### src/rtl/stream_fifo_reader_monitor.sv
// rtl/stream_fifo_reader_monitor.sv - FIFO read-side skid stage with occupancy/beat/stall statistics
//
// Purpose:
//   Takes beats from an upstream streaming FIFO and passes them downstream
//   through a registered two-entry skid buffer. Data and ordering are
//   unchanged. The block also collects run statistics used to size the FIFO:
//   the high-water mark of the FIFO occupancy, the number of output beats,
//   and the number of output backpressure cycles.
//
// Optional build macro:
//   MONITOR_STALL_CNT_EN - when defined, stall_cycles counts cycles with
//                          out valid and not ready. When undefined, the
//                          counter is not built and stall_cycles reads 0.
//
// Ports:
//   ap_clk          clock, rising edge
//   ap_rst          synchronous active-high reset
//   clear           synchronous statistics clear (data path unaffected)
//   fifo_count      upstream FIFO occupancy
//   in0_V_V_TDATA   upstream data
//   in0_V_V_TVALID  upstream valid
//   in0_V_V_TREADY  ready to upstream (registered)
//   out_V_V_TDATA   downstream data
//   out_V_V_TVALID  downstream valid
//   out_V_V_TREADY  downstream ready
//   max_count       high-water mark of fifo_count
//   beat_count      output handshakes, saturating
//   stall_cycles    out valid & !ready cycles, saturating
module stream_fifo_reader_monitor #(
  parameter int WIDTH   = 8,
  parameter int COUNT_W = 14,
  parameter int STAT_W  = 32
) (
  input  logic               ap_clk,
  input  logic               ap_rst,
  input  logic               clear,
  input  logic [COUNT_W-1:0] fifo_count,
  input  logic [WIDTH-1:0]   in0_V_V_TDATA,
  input  logic               in0_V_V_TVALID,
  output logic               in0_V_V_TREADY,
  output logic [WIDTH-1:0]   out_V_V_TDATA,
  output logic               out_V_V_TVALID,
  input  logic               out_V_V_TREADY,
  output logic [COUNT_W-1:0] max_count,
  output logic [STAT_W-1:0]  beat_count,
  output logic [STAT_W-1:0]  stall_cycles
);

  typedef enum logic [1:0] {
    S_EMPTY = 2'd0,
    S_ONE   = 2'd1,
    S_TWO   = 2'd2
  } state_t;

  localparam logic [STAT_W-1:0] STAT_ONE = {{(STAT_W-1){1'b0}}, 1'b1};

  state_t             state_q, state_d;
  logic [WIDTH-1:0]   head_q, head_d;
  logic [WIDTH-1:0]   tail_q, tail_d;
  logic               in_ready_q, in_ready_d;
  logic               in_hs, out_hs;

  logic [COUNT_W-1:0] count_q;
  logic [COUNT_W-1:0] max_q;
  logic [STAT_W-1:0]  beat_q;

  assign out_V_V_TVALID = (state_q != S_EMPTY);
  assign out_V_V_TDATA  = head_q;
  assign in0_V_V_TREADY = in_ready_q;

  assign in_hs  = in0_V_V_TVALID & in_ready_q;
  assign out_hs = out_V_V_TVALID & out_V_V_TREADY;

  // State and data registers of the skid buffer. The head register always
  // drives the output, so TDATA cannot change while valid is held unacked.
  always_ff @(posedge ap_clk) begin
    if (ap_rst) begin
      state_q    <= S_EMPTY;
      head_q     <= '0;
      tail_q     <= '0;
      in_ready_q <= 1'b0;
    end else begin
      state_q    <= state_d;
      head_q     <= head_d;
      tail_q     <= tail_d;
      in_ready_q <= in_ready_d;
    end
  end

  always_comb begin
    state_d = state_q;
    head_d  = head_q;
    tail_d  = tail_q;
    unique case (state_q)
      S_EMPTY: begin
        if (in_hs) begin
          head_d  = in0_V_V_TDATA;
          state_d = S_ONE;
        end
      end
      S_ONE: begin
        if (in_hs && out_hs) begin
          head_d = in0_V_V_TDATA;
        end else if (in_hs) begin
          tail_d  = in0_V_V_TDATA;
          state_d = S_TWO;
        end else if (out_hs) begin
          state_d = S_EMPTY;
        end
      end
      S_TWO: begin
        // Ready is low here, so only the output side can move.
        if (out_hs) begin
          head_d  = tail_q;
          state_d = S_ONE;
        end
      end
      default: begin
        state_d = S_EMPTY;
      end
    endcase
    // Ready is computed from the next state so it is a pure register output
    // with no combinational path from out_V_V_TREADY.
    in_ready_d = (state_d != S_TWO);
  end

  // Occupancy is registered once before the compare, so a new peak shows
  // in max_count two cycles after it appears on fifo_count. Clear loads the
  // raw count of its own cycle.
  always_ff @(posedge ap_clk) begin
    if (ap_rst) begin
      count_q <= '0;
      max_q   <= '0;
    end else begin
      count_q <= fifo_count;
      if (clear) begin
        max_q <= fifo_count;
      end else if (count_q > max_q) begin
        max_q <= count_q;
      end
    end
  end

  always_ff @(posedge ap_clk) begin
    if (ap_rst || clear) begin
      beat_q <= '0;
    end else if (out_hs && !(&beat_q)) begin
      beat_q <= beat_q + STAT_ONE;
    end
  end

  assign max_count  = max_q;
  assign beat_count = beat_q;

`ifdef MONITOR_STALL_CNT_EN
  logic [STAT_W-1:0] stall_q;

  always_ff @(posedge ap_clk) begin
    if (ap_rst || clear) begin
      stall_q <= '0;
    end else if (out_V_V_TVALID && !out_V_V_TREADY && !(&stall_q)) begin
      stall_q <= stall_q + STAT_ONE;
    end
  end

  assign stall_cycles = stall_q;
`else
  assign stall_cycles = '0;
`endif

endmodule

### config.mk
export PLATFORM = ihp-sg13g2
export DESIGN_NAME = stream_fifo_reader_monitor
export DESIGN_NICKNAME = d
export VERILOG_FILES = /design/src/rtl/stream_fifo_reader_monitor.sv
export SDC_FILE = /design/constraint.sdc
export NUM_CORES = 1
export LEC_CHECK = 0
export BUFFER_PORTS_ARGS = -buffer_cell sg13g2_buf_2
export CORE_ASPECT_RATIO = 1.25
export CORE_UTILIZATION = 35
export CTS_CLUSTER_SIZE = 5
export DETAILED_ROUTE_END_ITERATION = 16
export GPL_ROUTABILITY_DRIVEN = 0
export PLACE_DENSITY = 0.66
export SKIP_LAST_GASP = 1
export SYNTH_ARGS = -nofsm -noshare
export SYNTH_HDL_FRONTEND = slang
export SYNTH_SLANG_ARGS = --single-unit
export TNS_END_PERCENT = 10
### constraint.sdc
create_clock -name ap_clk -period 1.45 [get_ports ap_clk]
set_input_delay 0.2175 -clock ap_clk [delete_from_list [all_inputs] [get_ports ap_clk]]
set_output_delay 0.2175 -clock ap_clk [all_outputs]
set_load 0.005 [all_outputs]
### ihp-sg13g2_excerpts/config.mk
# Some lines of ihp-sg13g2/config.mk
# The design's config.mk overrides what is set with ?=.
export DONT_USE_CELLS += \
sg13g2_lgcp_1 \
sg13g2_sighold \
sg13g2_slgcp_1 \
sg13g2_dfrbp_2
export IO_PLACER_V ?= Metal2
export IO_PLACER_H ?= Metal3
export MIN_ROUTING_LAYER    ?= Metal2
export MAX_ROUTING_LAYER    ?= Metal5
### ihp-sg13g2_excerpts/tech.lef
# Some lines of ihp-sg13g2/lef/sg13g2_tech.lef
LAYER Metal1
  TYPE ROUTING ;
  DIRECTION HORIZONTAL ;
  PITCH 0.42 ;
  WIDTH 0.16 ;
END Metal1
LAYER Metal2
  TYPE ROUTING ;
  DIRECTION VERTICAL ;
  PITCH 0.48 ;
  WIDTH 0.20 ;
END Metal2
LAYER Metal3
  TYPE ROUTING ;
  DIRECTION HORIZONTAL ;
  PITCH 0.42 ;
  WIDTH 0.20 ;
END Metal3
LAYER Metal4
  TYPE ROUTING ;
  DIRECTION VERTICAL ;
  PITCH 0.48 ;
  WIDTH 0.20 ;
END Metal4
LAYER Metal5
  TYPE ROUTING ;
  DIRECTION HORIZONTAL ;
  PITCH 0.42 ;
  WIDTH 0.20 ;
END Metal5
# Some lines of ihp-sg13g2/lef/sg13g2_stdcell.lef
SITE CoreSite
  CLASS CORE ;
  SIZE 0.48 BY 3.78 ;
END CoreSite
### ihp-sg13g2_excerpts/setRC.tcl
# Some lines of ihp-sg13g2/setRC.tcl
# kohm/um and pF/um, for estimates until the routed wires are extracted.
set_layer_rc -layer Metal2 -resistance 2.53519E-03 -capacitance 1.69121E-04
set_layer_rc -layer Metal3 -resistance 1.54329E-03 -capacitance 1.82832E-04
set_layer_rc -layer Metal4 -resistance 6.31424E-04 -capacitance 1.66454E-04
set_layer_rc -layer Metal5 -resistance 6.84051E-04 -capacitance 8.57431E-05
set_wire_rc -signal -resistance 2.07259E-03 -capacitance 1.73072E-04
set_wire_rc -clock -resistance 2.48603E-03 -capacitance 1.44812E-04
### ihp-sg13g2_excerpts/cells.lib
/* Parts of the Liberty data used for synthesis and timing (excerpt, values as in the source).
   Cells: for some kinds of gate, the type with the most total area after synthesis of the first
   run. Some cells of the worst setup path after synthesis of the first run are included. Delay
   tables are given for some arcs of that path. Where several tables fit an arc's edges, the slowest
   sets its delay; tables that set no delay on this path are left out. Other cells, attributes and
   tables are omitted. */
/* ihp-sg13g2/lib/sg13g2_stdcell_typ_1p20V_25C.lib */
library (sg13g2_stdcell_typ_1p20V_25C) {
  delay_model : table_lookup;
  capacitive_load_unit (1,pf);
  leakage_power_unit : "1pW";
  time_unit : "1ns";
  voltage_unit : "1V";
  input_threshold_pct_fall : 50;
  input_threshold_pct_rise : 50;
  nom_temperature : 25;
  nom_voltage : 1.2;
  output_threshold_pct_fall : 50;
  output_threshold_pct_rise : 50;
  slew_lower_threshold_pct_fall : 20;
  slew_lower_threshold_pct_rise : 20;
  slew_upper_threshold_pct_fall : 80;
  slew_upper_threshold_pct_rise : 80;
  operating_conditions (sg13g2_stdcell_typ_1p20V_25C) {
    process : 1;
    temperature : 25;
    voltage : 1.2;
  }
  lu_table_template (TIMING_DELAY_7x7ds1) {
    variable_1 : input_net_transition;
    variable_2 : total_output_net_capacitance;
  }
  cell (sg13g2_a221oi_1) {
    area : 14.5152;
    pin (Y) {
      direction : "output";
      function : "!((A1*A2)+(B1*B2)+C1)";
      timing () {
        related_pin : "B2";
        timing_sense : negative_unate;
        timing_type : combinational;
        when : "(A1 * !A2 * B1 * !C1)";
        cell_fall (TIMING_DELAY_7x7ds1) {
          index_1 ("0.0186, 0.0966, 0.174, 0.3294, 0.6408, 1.263, 2.5074");
          index_2 ("0.001, 0.0234, 0.039, 0.0648, 0.108, 0.18, 0.3");
          values ( \
            "0.0498867, 0.144557, 0.208951, 0.315094, 0.492748, 0.787983, 1.27972", \
            "0.0800068, 0.18212, 0.247017, 0.353326, 0.530963, 0.826473, 1.31815", \
            "0.100425, 0.214726, 0.282057, 0.389489, 0.567224, 0.862767, 1.35506", \
            "0.129374, 0.268733, 0.343758, 0.457696, 0.638548, 0.934714, 1.42675", \
            "0.1694, 0.353987, 0.444873, 0.575019, 0.771857, 1.07811, 1.5724", \
            "0.220905, 0.479876, 0.597688, 0.762222, 0.994104, 1.3355, 1.85523", \
            "0.286116, 0.650508, 0.818112, 1.03769, 1.33628, 1.75066, 2.34459" \
          );
        }
      }
    }
    pin (A1) {
      direction : "input";
      capacitance : 0.00296655;
    }
    pin (A2) {
      direction : "input";
      capacitance : 0.00300247;
    }
    pin (B1) {
      direction : "input";
      capacitance : 0.00292453;
    }
    pin (B2) {
      direction : "input";
      capacitance : 0.00302059;
    }
    pin (C1) {
      direction : "input";
      capacitance : 0.0028559;
    }
  }
  cell (sg13g2_buf_1) {
    area : 7.2576;
    cell_leakage_power : 110.317;
    pin (X) {
      direction : "output";
      function : "A";
    }
    pin (A) {
      direction : "input";
      capacitance : 0.00226339;
    }
  }
  cell (sg13g2_dfrbpq_1) {
    area : 48.9888;
    cell_leakage_power : 510.516;
    pin (Q) {
      direction : "output";
      function : "IQ";
    }
    pin (CLK) {
      direction : "input";
      capacitance : 0.00276968;
    }
    pin (D) {
      direction : "input";
      capacitance : 0.00141962;
    }
    pin (RESET_B) {
      direction : "input";
      capacitance : 0.00508666;
    }
    ff (IQ,IQN) {
      clear : "RESET_B'";
      clocked_on : "CLK";
      next_state : "D";
    }
  }
  cell (sg13g2_nand2_2) {
    area : 10.8864;
    pin (Y) {
      direction : "output";
      function : "!(A*B)";
      timing () {
        related_pin : "B";
        timing_sense : negative_unate;
        timing_type : combinational;
        cell_rise (TIMING_DELAY_7x7ds1) {
          index_1 ("0.0186, 0.0966, 0.174, 0.3294, 0.6408, 1.263, 2.5074");
          index_2 ("0.001, 0.0468, 0.078, 0.1296, 0.216, 0.36, 0.6");
          values ( \
            "0.0246127, 0.0903247, 0.133784, 0.205462, 0.325464, 0.525477, 0.858124", \
            "0.0487727, 0.133504, 0.17829, 0.250165, 0.370137, 0.570481, 0.902809", \
            "0.0611994, 0.168046, 0.21761, 0.292105, 0.412426, 0.612261, 0.945095", \
            "0.0776601, 0.22231, 0.28416, 0.370306, 0.49817, 0.700453, 1.03333", \
            "0.0970966, 0.301209, 0.384331, 0.496352, 0.649772, 0.871069, 1.21215", \
            "0.117837, 0.402762, 0.52099, 0.672913, 0.87744, 1.15228, 1.53852", \
            "0.135257, 0.528177, 0.697817, 0.918504, 1.20165, 1.57283, 2.06489" \
          );
        }
      }
    }
    pin (A) {
      direction : "input";
      capacitance : 0.00559162;
    }
    pin (B) {
      direction : "input";
      capacitance : 0.00571313;
    }
  }
  cell (sg13g2_nor2b_1) {
    area : 9.072;
    cell_leakage_power : 130.258;
    pin (Y) {
      direction : "output";
      function : "!(A+!B_N)";
    }
    pin (A) {
      direction : "input";
      capacitance : 0.00292348;
    }
    pin (B_N) {
      direction : "input";
      capacitance : 0.00226593;
    }
  }
  cell (sg13g2_nor4_1) {
    area : 10.8864;
    pin (Y) {
      direction : "output";
      function : "!(A+B+C+D)";
      timing () {
        related_pin : "A";
        timing_sense : negative_unate;
        timing_type : combinational;
        cell_rise (TIMING_DELAY_7x7ds1) {
          index_1 ("0.0186, 0.0966, 0.174, 0.3294, 0.6408, 1.263, 2.5074");
          index_2 ("0.001, 0.0234, 0.039, 0.0648, 0.108, 0.18, 0.3");
          values ( \
            "0.11587, 0.382602, 0.56597, 0.868755, 1.37557, 2.22015, 3.62772", \
            "0.141161, 0.408673, 0.592505, 0.895954, 1.40331, 2.24826, 3.6561", \
            "0.158012, 0.427982, 0.612178, 0.915749, 1.42368, 2.26837, 3.67606", \
            "0.18102, 0.462158, 0.646941, 0.950795, 1.46273, 2.30383, 3.71338", \
            "0.208862, 0.519243, 0.710474, 1.01744, 1.52613, 2.37165, 3.78028", \
            "0.236476, 0.607658, 0.814623, 1.13724, 1.65633, 2.50466, 3.91235", \
            "0.267911, 0.735866, 0.97832, 1.33281, 1.88841, 2.76148, 4.1777" \
          );
        }
      }
    }
    pin (A) {
      direction : "input";
      capacitance : 0.00298675;
    }
    pin (B) {
      direction : "input";
      capacitance : 0.003003;
    }
    pin (C) {
      direction : "input";
      capacitance : 0.00297233;
    }
    pin (D) {
      direction : "input";
      capacitance : 0.00283259;
    }
  }
}
Use of the excerpt's cells after synthesis of the first run
- instances and area (library cell ; number ; area (sq um)):
    dfrbpq_1 ; 79 ; 3870.1
    nor2b_1 ; 47 ; 426.4
    buf_1 ; 54 ; 391.9
    a221oi_1 ; 17 ; 246.8
    nor4_1 ; 4 ; 43.5
    nand2_2 ; 1 ; 10.9
    types not in the excerpt (25) ; 310 ; 2975.6
    total ; 512 ; 7965.2

Worst setup path after synthesis of the first run, arc by arc
Ideal clock, no wire load.
- path type: register to register
- launch clock arrival: 0.0000 ns
- arc by arc (library cell ; timing arc ; edge in and out ; input transition (ns) ; fanout ; output load (pF) ; cell delay (ns) ; arrival at the output (ns)):
    dfrbpq_1 ; CLK->Q ; rise->fall ; 0.0000 ; 6 ; 0.0212 ; 0.1948 ; 0.1948
    xor2_1 ; A->X ; fall->fall ; 0.0725 ; 1 ; 0.0030 ; 0.1132 ; 0.3081
    nor4_1 ; A->Y ; fall->rise ; 0.0477 ; 2 ; 0.0053 ; 0.1766 ; 0.4846
    a221oi_1 ; A1->Y ; rise->fall ; 0.1515 ; 2 ; 0.0060 ; 0.1307 ; 0.6153
    o21ai_1 ; A2->Y ; fall->rise ; 0.1038 ; 2 ; 0.0062 ; 0.1283 ; 0.7436
    nand3_1 ; B->Y ; rise->fall ; 0.1077 ; 1 ; 0.0026 ; 0.0920 ; 0.8356
    buf_2 ; A->X ; fall->fall ; 0.0566 ; 5 ; 0.0180 ; 0.1018 ; 0.9374
    nand2_2 ; B->Y ; fall->rise ; 0.0413 ; 5 ; 0.0162 ; 0.0553 ; 0.9926
    buf_4 ; A->X ; rise->rise ; 0.0498 ; 10 ; 0.0308 ; 0.1121 ; 1.1047
    a221oi_1 ; B2->Y ; rise->fall ; 0.0485 ; 1 ; 0.0014 ; 0.0633 ; 1.1680
- arrival time: 1.1680 ns
- data required time: 1.3168 ns
- slack: 0.1488 ns

==> out/metrics.cfg, run 1 <==
[status]
status=finished, violations left
violations=max-fanout violations, negative setup slack

[place]
place_hpwl_um=13200
pre_cts_slack_ns=-0.0491
io_buffers=82
place_area_um2=9600
dpl.cell_count=715

[floorplanning]
taps=0
fp-row-count=44
die_y_um=204
dieWidth_um=170
die_area_um2=34600
ioPinCount=115
start_util=0.356
coreArea_um2=22400

[detailed_routing]
ant_nets=0
vias=3914
dr.pass1.iters=4
wl_per_cell_um=22.9
routed_wl_um=16900
drt-initial-drc-count=193
viasPerCell=5.30
drc_errors=0

[critical_path]
critPathKind=flop to flop
reg2regPathDepth=7
regToRegSetupSlack_ns=-0.004
r2r-start=count_q[2]
cp.required_ns=1.59
cp-start-kind=flop
crit_fanout=7
cp.arrival_ns=1.60
end_kind=flop
regToRegEndpoint=max_count[12]

[global_route]
grt_pass1_vias=3941
grt_max_degree=17
grt_overflow=0
grt_pass1_wl_um=26400
antenna_found_initial=0
grt.total_usage=0.0671

[power_and_ir_drop]
pwr-share-comb=0.093
power_density_nw_per_um2=576
p_sw_mw=1.07
p_leak_nw=790
ir_drop_uv=5080
pwr-share-clk=0.391
switching_share=0.177
seq_power_share=0.516
p_int_mw=4.98
total_power_mw=6.05

[synth]
synthesis.area_per_instance_um2=15.6
yosys.cell_types.count=31
synth_compound_area_frac=0.0854
synth_ff_type=dfrbpq_1
muxShareOfSynthArea=0.00228
synth_comb_area_leader=simple AND/OR/NAND/NOR gates
ys_top_cells_by_area=dfrbpq_1 (49%), nor2b_1 (5.4%), nor3_1 (5.1%)
synth_top_area_frac=0.486
yosysWarnings=1
ys_ff_latch=79
synth_xor_area_frac=0.0638
ys_seq_area_frac=0.486
synth_top_area_cell=dfrbpq_1
synthTopCellsByCount=dfrbpq_1 (79), buf_1 (54), nor2_1 (47), nor2b_1 (47), nor3_1 (45)
syn-instance-count=512
syn_area_um2=7970
synth-simple-area-share=0.289
yosysMostFrequentCell=dfrbpq_1

[worst_hold_path]
whs_path_depth=2
worstHoldStart=fifo_count[2]
hold-path-endpoint=count_q[2]
hp-class=primary input to flop

[sta]
drv_fanout=1
rsz0062_at_grt=true
period_minus_slack_ns=1.45
setup_viol=1
worst_slack_ns=-0.00386
hold_viol=0
drv_slew=0
timing.fmax_mhz=688
tightest_slew_ns=0.315
slew_headroom=0.874
period_share=1.00
finClkSkew_ns=0.00416

[clocking]
clk_path_buf_depth=2
cts_hold_buffers=0
numCtsBuffers=17
h-tree-depth=4
clock_latency_ns=0.29
root_buffer=buf_8
cts_tree=built
clock-sinks=79
clkTransAtPathRegs_ns=0.03

[final_layout]
antenna_cells=0
final_util=0.469
fillers=1372
regArea_um2=3880
final_area_um2=10500
fin_nets=766
area_growth_pct=31.8
final_layout_size_suffix_gt1_frac=0.184
instances_no_fill=738
multi_input_area_um2=3560

[job]
drv_cap=0

==> through the flow <==
stage	hold slack (ns)	TNS (ns)
5_1_grt	0.0542	-1.53
6_report	0.0791	-0.00386
4_1_cts	0.0580	0
2_1_floorplan	0.284	0
3_5_place_dp	0.298	-0.225
3_3_place_gp	0.294	0
==> power by group through the flow <==
stage,Combinational [mW],Sequential (mW),Clock (mW)
global route,0.625,3.13,2.50
floorplan,0.329,3.13,0
finish,0.562,3.12,2.36
CTS,0.517,3.11,2.42
global placement,0.496,3.13,0
detailed placement,0.505,3.14,0
==> cell usage in the layout, fill, tap and decap left out, drive strengths merged, types with 13 or more instances in the layout <==
master	Yosys	final
buf	64	180
nand3	17	17
a221oi	17	17
tiehi	1	79
dfrbpq	79	79
or3	15	15
nor2	50	50
xor2	24	24
tielo	1	32
nor2b	47	47
nor3	45	45
inv	12	13
nand2	33	33
o21ai	20	20
a21oi	23	23
nand2b	21	21
==> flip-flops by register name, indices dropped and copies added (netlist names) <==
signal and flops:
out_V_V_TDATA 8, tail_q 8, state_q 2, max_count 14, in0_V_V_TREADY 1, count_q 14
beat_count 32
==> logic make-up after synthesis <==
group                  after synthesis
flip-flops                          79
AO/OA/AOI/OAI                       63
AND/OR/NAND/NOR                    256
XOR/XNOR                            35
multiplexers                         1
buffers and inverters               76
other                                2
==> worst max path at each step <==
stage | start | end | cells past startpoint
floorplan | max_count[3] | max_count[13] | 9
global placement | count_q[3] | max_count[11] | 7
detailed placement | max_count[12] | max_count[6] | 7
CTS | max_count[9] | max_count[12] | 8
global route | max_count[3] | max_count[12] | 9
finish | count_q[2] | max_count[12] | 7
==> layer usage <==
metal   GRT usage  wire (um)
Metal5          0          0
Metal4          0        323
Metal3     0.0963       6730
Metal2      0.181       9880
==> worst max-delay path, stage by stage, from the launching register on <==
cell and delay [ns]:
dfrbpq_2 0.19, xor2_1 0.11, nor4_2 0.17, a221oi_1 0.14
o21ai_1 0.18, nand3_1 0.20, buf_4 0.15, a221oi_1 0.16
==> final cells by class <==
class,instances,area share
Clock inverter,1,0.000519
Inverter,12,0.00622
Timing Repair Buffer,163,0.136
Sequential cell,79,0.370
Multi-Input combinational cell,355,0.339
Tie cell,111,0.0768
Clock buffer,17,0.0714
==> what timing repair did <==
| action | 4_1_cts | 5_1_grt |
|---|---|---|
| resized for setup | 3 | 24 |
| setup buffers | 0 | 5 |
| pin swaps | 0 | 12 |
| endpoints found under the setup margin | 13 | 34 |
| endpoints found under the hold margin | 0 | 0 |
Note: power is estimated with default switching activity, not from simulation.
==> run 2, diff against run 1 <==
==> constraint.sdc (replaced) <==
create_clock -name ap_clk -period 1.5 [get_ports ap_clk]
set_input_delay 0.225 -clock ap_clk [delete_from_list [all_inputs] [get_ports ap_clk]]
set_output_delay 0.225 -clock ap_clk [all_outputs]
set_load 0.005 [all_outputs]
==> out/metrics.cfg, run 2 (same netlist as run 1, synthesis figures left out) <==
[detailed_routing]
viasPerCell=5.29  ; -0.25%
drt-initial-drc-count=147  ; -24%
wl_metal4_um=257  ; -20%
routed_wl_um=16100  ; -4.7%
drc_errors=0  ; unchanged
dr.pass1.iters=4  ; unchanged
ant_nets=0  ; unchanged
wl_metal3_um=6550  ; -2.6%
vias=3809  ; -2.7%
wl_metal2_um=9330  ; -5.6%
wl_per_cell_um=22.4  ; -2.3%

[floorplanning]
taps=0  ; unchanged
die_area_um2=34600  ; unchanged
start_util=0.356  ; unchanged
fp-row-count=44  ; unchanged
dieWidth_um=170  ; unchanged
coreArea_um2=22400  ; unchanged
ioPinCount=115  ; unchanged
die_y_um=204  ; unchanged

[sta]
drv_fanout=1  ; unchanged
period_share=0.960  ; -0.0427
period_minus_slack_ns=1.44  ; -0.0139 ns
rsz0062_at_grt=true
holdWs_ns=0.0828  ; +0.00370 ns
drv_slew=0  ; unchanged
slew_headroom=0.868  ; -0.00619
timing.fmax_mhz=694  ; +0.96%
worst_slack_ns=0.0600  ; +0.0639 ns
hold_viol=0  ; unchanged
finClkSkew_ns=0.00756  ; +0.00341 ns
tightest_slew_ns=0.331  ; +0.0155 ns
setup_viol=0  ; -1

[final_layout]
fin_nets=748  ; -2.3%
fillers=1354  ; -1.3%
instances_no_fill=720  ; -2.4%
area_growth_pct=29.2
final_area_um2=10300  ; -1.9%
layout_common_cells=buf_2 (89), tiehi (79), dfrbpq_1 (78), buf_1 (53)
final_common_cell=buf_2
final_util=0.460  ; -0.00901
largest_register_ffs=32  ; unchanged
antenna_cells=0  ; unchanged
final_layout_size_suffix_gt1_frac=0.167  ; -0.0176

[clocking]
clk_path_buf_depth=2  ; unchanged
clock_latency_ns=0.30  ; about the same
clkTransAtPathRegs_ns=0.03  ; about the same
cts_tree=built
root_buffer=buf_8
h-tree-depth=4  ; unchanged
numCtsBuffers=17  ; unchanged
cts_hold_buffers=0  ; unchanged
clock-sinks=79  ; unchanged

[critical_path]
max_stage_delay_ns=0.24  ; +0.04 ns
r2r-start=max_count[7]
reg2regPathDepth=8  ; +1
critPathKind=flop to flop
worstPathCellList=nand2b_1, and4_1, a221oi_1, nor2_1, or2_1, buf_2, nor3_1, a221oi_1
regToRegEndpoint=max_count[9]
slowest_stage=dfrbpq_1
path_delay_family=simple AND/OR/NAND/NOR gates
end_kind=flop
cp.arrival_ns=1.61  ; about the same
regToRegSetupSlack_ns=0.06  ; +0.06 ns
cp.required_ns=1.67  ; +0.08 ns
crit_buf_inv=1  ; unchanged
cpMostUsedCell=a221oi_1
crit_fanout=7  ; unchanged
cp-start-kind=flop

[global_route]
grt_overflow=0  ; unchanged
grt_pass1_vias=3897  ; -1.1%
grt.total_usage=0.0650  ; -0.00212
grt_max_degree=17  ; unchanged
use_metal4=0  ; unchanged
top_usage_layer=Metal2
antenna_found_initial=0  ; unchanged
use_metal2=0.172  ; -0.00853
grtUsagemetal3=0.0954  ; -0.000812
grt_pass1_wl_um=25800  ; -2.4%

[place]
dpl.cell_count=700  ; -2.1%
place_hpwl_um=12800  ; -3.6%
place_area_um2=9480  ; -1.3%
pre_cts_slack_ns=-0.00913  ; +0.0399 ns
io_buffers=82  ; unchanged

[job]
drv_cap=0  ; unchanged

[power_and_ir_drop]
p_leak_nw=805  ; +2.0%
ir_drop_uv=10700  ; +110%
power_density_nw_per_um2=564  ; -2.2%

[worst_hold_path]
worstHoldStart=fifo_count[3]
whs_path_depth=2  ; unchanged
hold-path-endpoint=count_q[3]
hp-class=primary input to flop

[status]
violations=max-fanout violations
status=finished, violations left

run 2: stage by stage:
step                      TNS [ns]  power, mW
after detailed placement   -0.0131       3.51
after global placement           0       3.50
after CTS                        0       5.83
after floorplan                  0       3.35
final                            0       5.80
after global routing        -0.646       6.00
run 2: timing repair:
action | 4_1_cts | 5_1_grt
pin swaps | 0 | 2
setup buffers | 0 | 2
endpoints found under the setup margin | 7 | 32
resized for setup | 2 | 6
run 2: layout make-up:
| class | instances | area, um^2 | area share |
|---|---|---|---|
| Clock buffer | 17 | 749 | 0.0728 |
| Clock inverter | 1 | 5.44 | 0.000529 |
| Inverter | 12 | 65.3 | 0.00635 |
| Multi-Input combinational cell | 355 | 3540 | 0.344 |
| Sequential cell | 79 | 3870 | 0.376 |
| Tie cell | 111 | 806 | 0.0783 |
| Timing Repair Buffer | 145 | 1250 | 0.122 |
run 2: how the worst max path moves through the flow:
stage | startpoint | endpoint | slack (ns) | cells after the start
3_5_place_dp | count_q[13] | max_count[6] | -0.009 | 7
5_1_grt | max_count[9] | max_count[10] | -0.06 | 8
2_1_floorplan | max_count[3] | max_count[13] | 0.20 | 9
4_1_cts | max_count[3] | max_count[5] | 0.04 | 7
3_3_place_gp | count_q[13] | max_count[11] | 0.06 | 7
6_report | max_count[7] | max_count[9] | 0.06 | 8
run 2: worst reg2reg max path, delay by kind of cell, from the launching register on:
family | cells | stage delay (ns)
AOI/OAI and AO/OA | 2 | 0.28
buffers and inverters | 1 | 0.15
DFF | 1 | 0.24
and+or+nand+nor | 5 | 0.65
run 2: routing by layer:
metal	vias to the layer above	share of wire
Metal1	2076	-
Metal2	1673	0.58
Metal3	60	0.41
Metal4	0	0.016
Metal5	-	0
run 2: where the power goes:
| part | internal [mW] | total, mW | switching (mW) |
|---|---|---|---|
| Combinational | 0.229 | 0.495 | 0.266 |
| Clock | 1.60 | 2.29 | 0.695 |
| Sequential | 2.96 | 3.01 | 0.0556 |
==> run 3, diff against run 2 <==
--- a/config.mk
+++ b/config.mk
@@ -11,6 +11,7 @@
 export CTS_CLUSTER_SIZE = 5
 export DETAILED_ROUTE_END_ITERATION = 16
 export GPL_ROUTABILITY_DRIVEN = 0
+export MAX_ROUTING_LAYER = Metal4
 export PLACE_DENSITY = 0.66
 export SKIP_LAST_GASP = 1
 export SYNTH_ARGS = -nofsm -noshare
==> constraint.sdc (replaced) <==
create_clock -name ap_clk -period 1.4 [get_ports ap_clk]
set_input_delay 0.21 -clock ap_clk [delete_from_list [all_inputs] [get_ports ap_clk]]
set_output_delay 0.21 -clock ap_clk [all_outputs]
set_load 0.005 [all_outputs]
==> out/metrics.cfg, run 3 (same netlist as run 1, synthesis figures left out) <==
[final_layout]
fillers=1343  ; -0.81%
final_common_cell=buf_2
antenna_cells=0  ; unchanged
largest_register_ffs=32  ; unchanged
fin_nets=773  ; +3.3%
final_layout_size_suffix_gt1_frac=0.181  ; +0.0145
area_growth_pct=32.8
layout_common_cells=buf_2 (90), tiehi (79), dfrbpq_1 (74), buf_1 (71), nor2_1 (47)

[clocking]
clk_path_buf_depth=2  ; unchanged
cts_tree=built
h-tree-depth=4  ; unchanged
clock_latency_ns=0.30  ; about the same
numCtsBuffers=17  ; unchanged
root_buffer=buf_8
clock-sinks=79  ; unchanged
cts_hold_buffers=0  ; unchanged
clkTransAtPathRegs_ns=0.03  ; about the same

[detailed_routing]
wl_per_cell_um=22.4  ; about the same
ant_nets=0  ; unchanged
drc_errors=0  ; unchanged
vias=3924  ; +3.0%
dr.pass1.iters=4  ; unchanged
routed_wl_um=16700  ; +3.4%
drt-initial-drc-count=185  ; +26%
viasPerCell=5.27  ; -0.44%

[floorplanning]
coreArea_um2=22400  ; unchanged
fp-row-count=44  ; unchanged
die_y_um=204  ; unchanged
die_area_um2=34600  ; unchanged
start_util=0.356  ; unchanged
dieWidth_um=170  ; unchanged
taps=0  ; unchanged
ioPinCount=115  ; unchanged

[sta]
drv_slew=0  ; unchanged
tightest_slew_ns=0.323  ; -0.00742 ns
drv_fanout=1  ; unchanged
period_minus_slack_ns=1.42  ; -0.0211 ns
finClkSkew_ns=0.00833  ; +0.000762 ns
holdWs_ns=0.0733  ; -0.00958 ns
worst_slack_ns=-0.0189  ; -0.0789 ns
rsz0062_at_grt=true
timing.fmax_mhz=705  ; +1.5%
fin_setup_tns_ns=-0.0309  ; -0.0309 ns
hold_viol=0  ; unchanged
period_share=1.01  ; +0.0535
slew_headroom=0.871  ; +0.00296
setup_viol=3  ; +3

[critical_path]
critPathKind=flop to flop
cp-start-kind=flop
cp.arrival_ns=1.57  ; -0.04 ns
reg2regPathDepth=10  ; +2
cp.required_ns=1.55  ; -0.12 ns
crit_fanout=6  ; -1
end_kind=flop

[global_route]
grt_pass1_vias=3972  ; +1.9%
top_usage_layer=Metal2
antenna_found_initial=0  ; unchanged
grtUsagemetal3=0.0945  ; -0.000914
grt.total_usage=0.0897  ; +0.0247
grt_max_degree=17  ; unchanged
grt_pass1_wl_um=25700  ; -0.36%
use_metal4=0.000646  ; +0.000646
grt_overflow=0  ; unchanged
use_metal2=0.172  ; about the same

[status]
status=finished, violations left
violations=max-fanout violations, negative setup slack

[power_and_ir_drop]
p_leak_nw=790  ; -1.8%
power_density_nw_per_um2=589  ; +4.6%
ir_drop_uv=6650  ; -38%

[place]
place_hpwl_um=13200  ; +3.4%
io_buffers=82  ; unchanged
pre_cts_slack_ns=-0.0249  ; -0.0158 ns

[worst_hold_path]
whs_path_depth=2  ; unchanged
hp-class=primary input to flop

[job]
drv_cap=0  ; unchanged

-- run 3: cell type report --
class,count,area [um^2],area share
multi-input combinational,355,3560,0.337
timing repair buffer,170,1510,0.143
clock buffer,17,749,0.0709
tie,111,806,0.0762
sequential,79,3880,0.367
clock inverter,1,5.44,0.000515
inverter,12,65.3,0.00618
-- run 3: power breakdown --
part	switching [mW]	internal [mW]	total, mW
sequential	0.0558	3.17	3.23
clock	0.730	1.71	2.44
combinational	0.298	0.266	0.565
-- run 3: metrics by stage --
stage / total power [mW] / utilization / area (um^2) / std cells
4_1_cts: 6.26 / 0.468 / 10500 / 742
5_1_grt: 6.44 / 0.473 / 10600 / 745
6_report: 6.23 / 0.473 / 10600 / 745
2_1_floorplan: 3.58 / - / 8760 / 621
3_5_place_dp: 3.78 / 0.434 / 9690 / 724
3_3_place_gp: 3.76 / 0.434 / 9690 / 724
-- run 3: path summary, 6_finish.rpt --
check	start	end	slack, ns
worst max-delay path	max_count[3]	max_count[2]	-0.02
worst min register to register	tail_q[4]	tail_q[4]	0.31
worst max register to register	max_count[3]	max_count[2]	-0.02
worst min-delay path	fifo_count[2]	count_q[2]	0.07
-- run 3: what timing repair did --
item,in CTS,in global routing
pin swaps,0,12
setup endpoints to repair,16,42
gates resized for setup,4,17
setup buffers,0,3
-- run 3: per-layer routing --
metal   vias to the layer above  routed length (um)
Metal4                        0                 386
Metal5                        -                   0
Metal2                     1714                9470
Metal1                     2128                   -
Metal3                       82                6830
-- run 3: worst max-delay path, stage by stage, from the launching register on --
cell and delay, ns:
dfrbpq_2 0.19, buf_2 0.09, nor2b_2 0.10, o21ai_1 0.07
a221oi_1 0.18, o21ai_1 0.12, nand3_1 0.06, buf_4 0.11
nand2_2 0.07, buf_2 0.13, a221oi_1 0.15
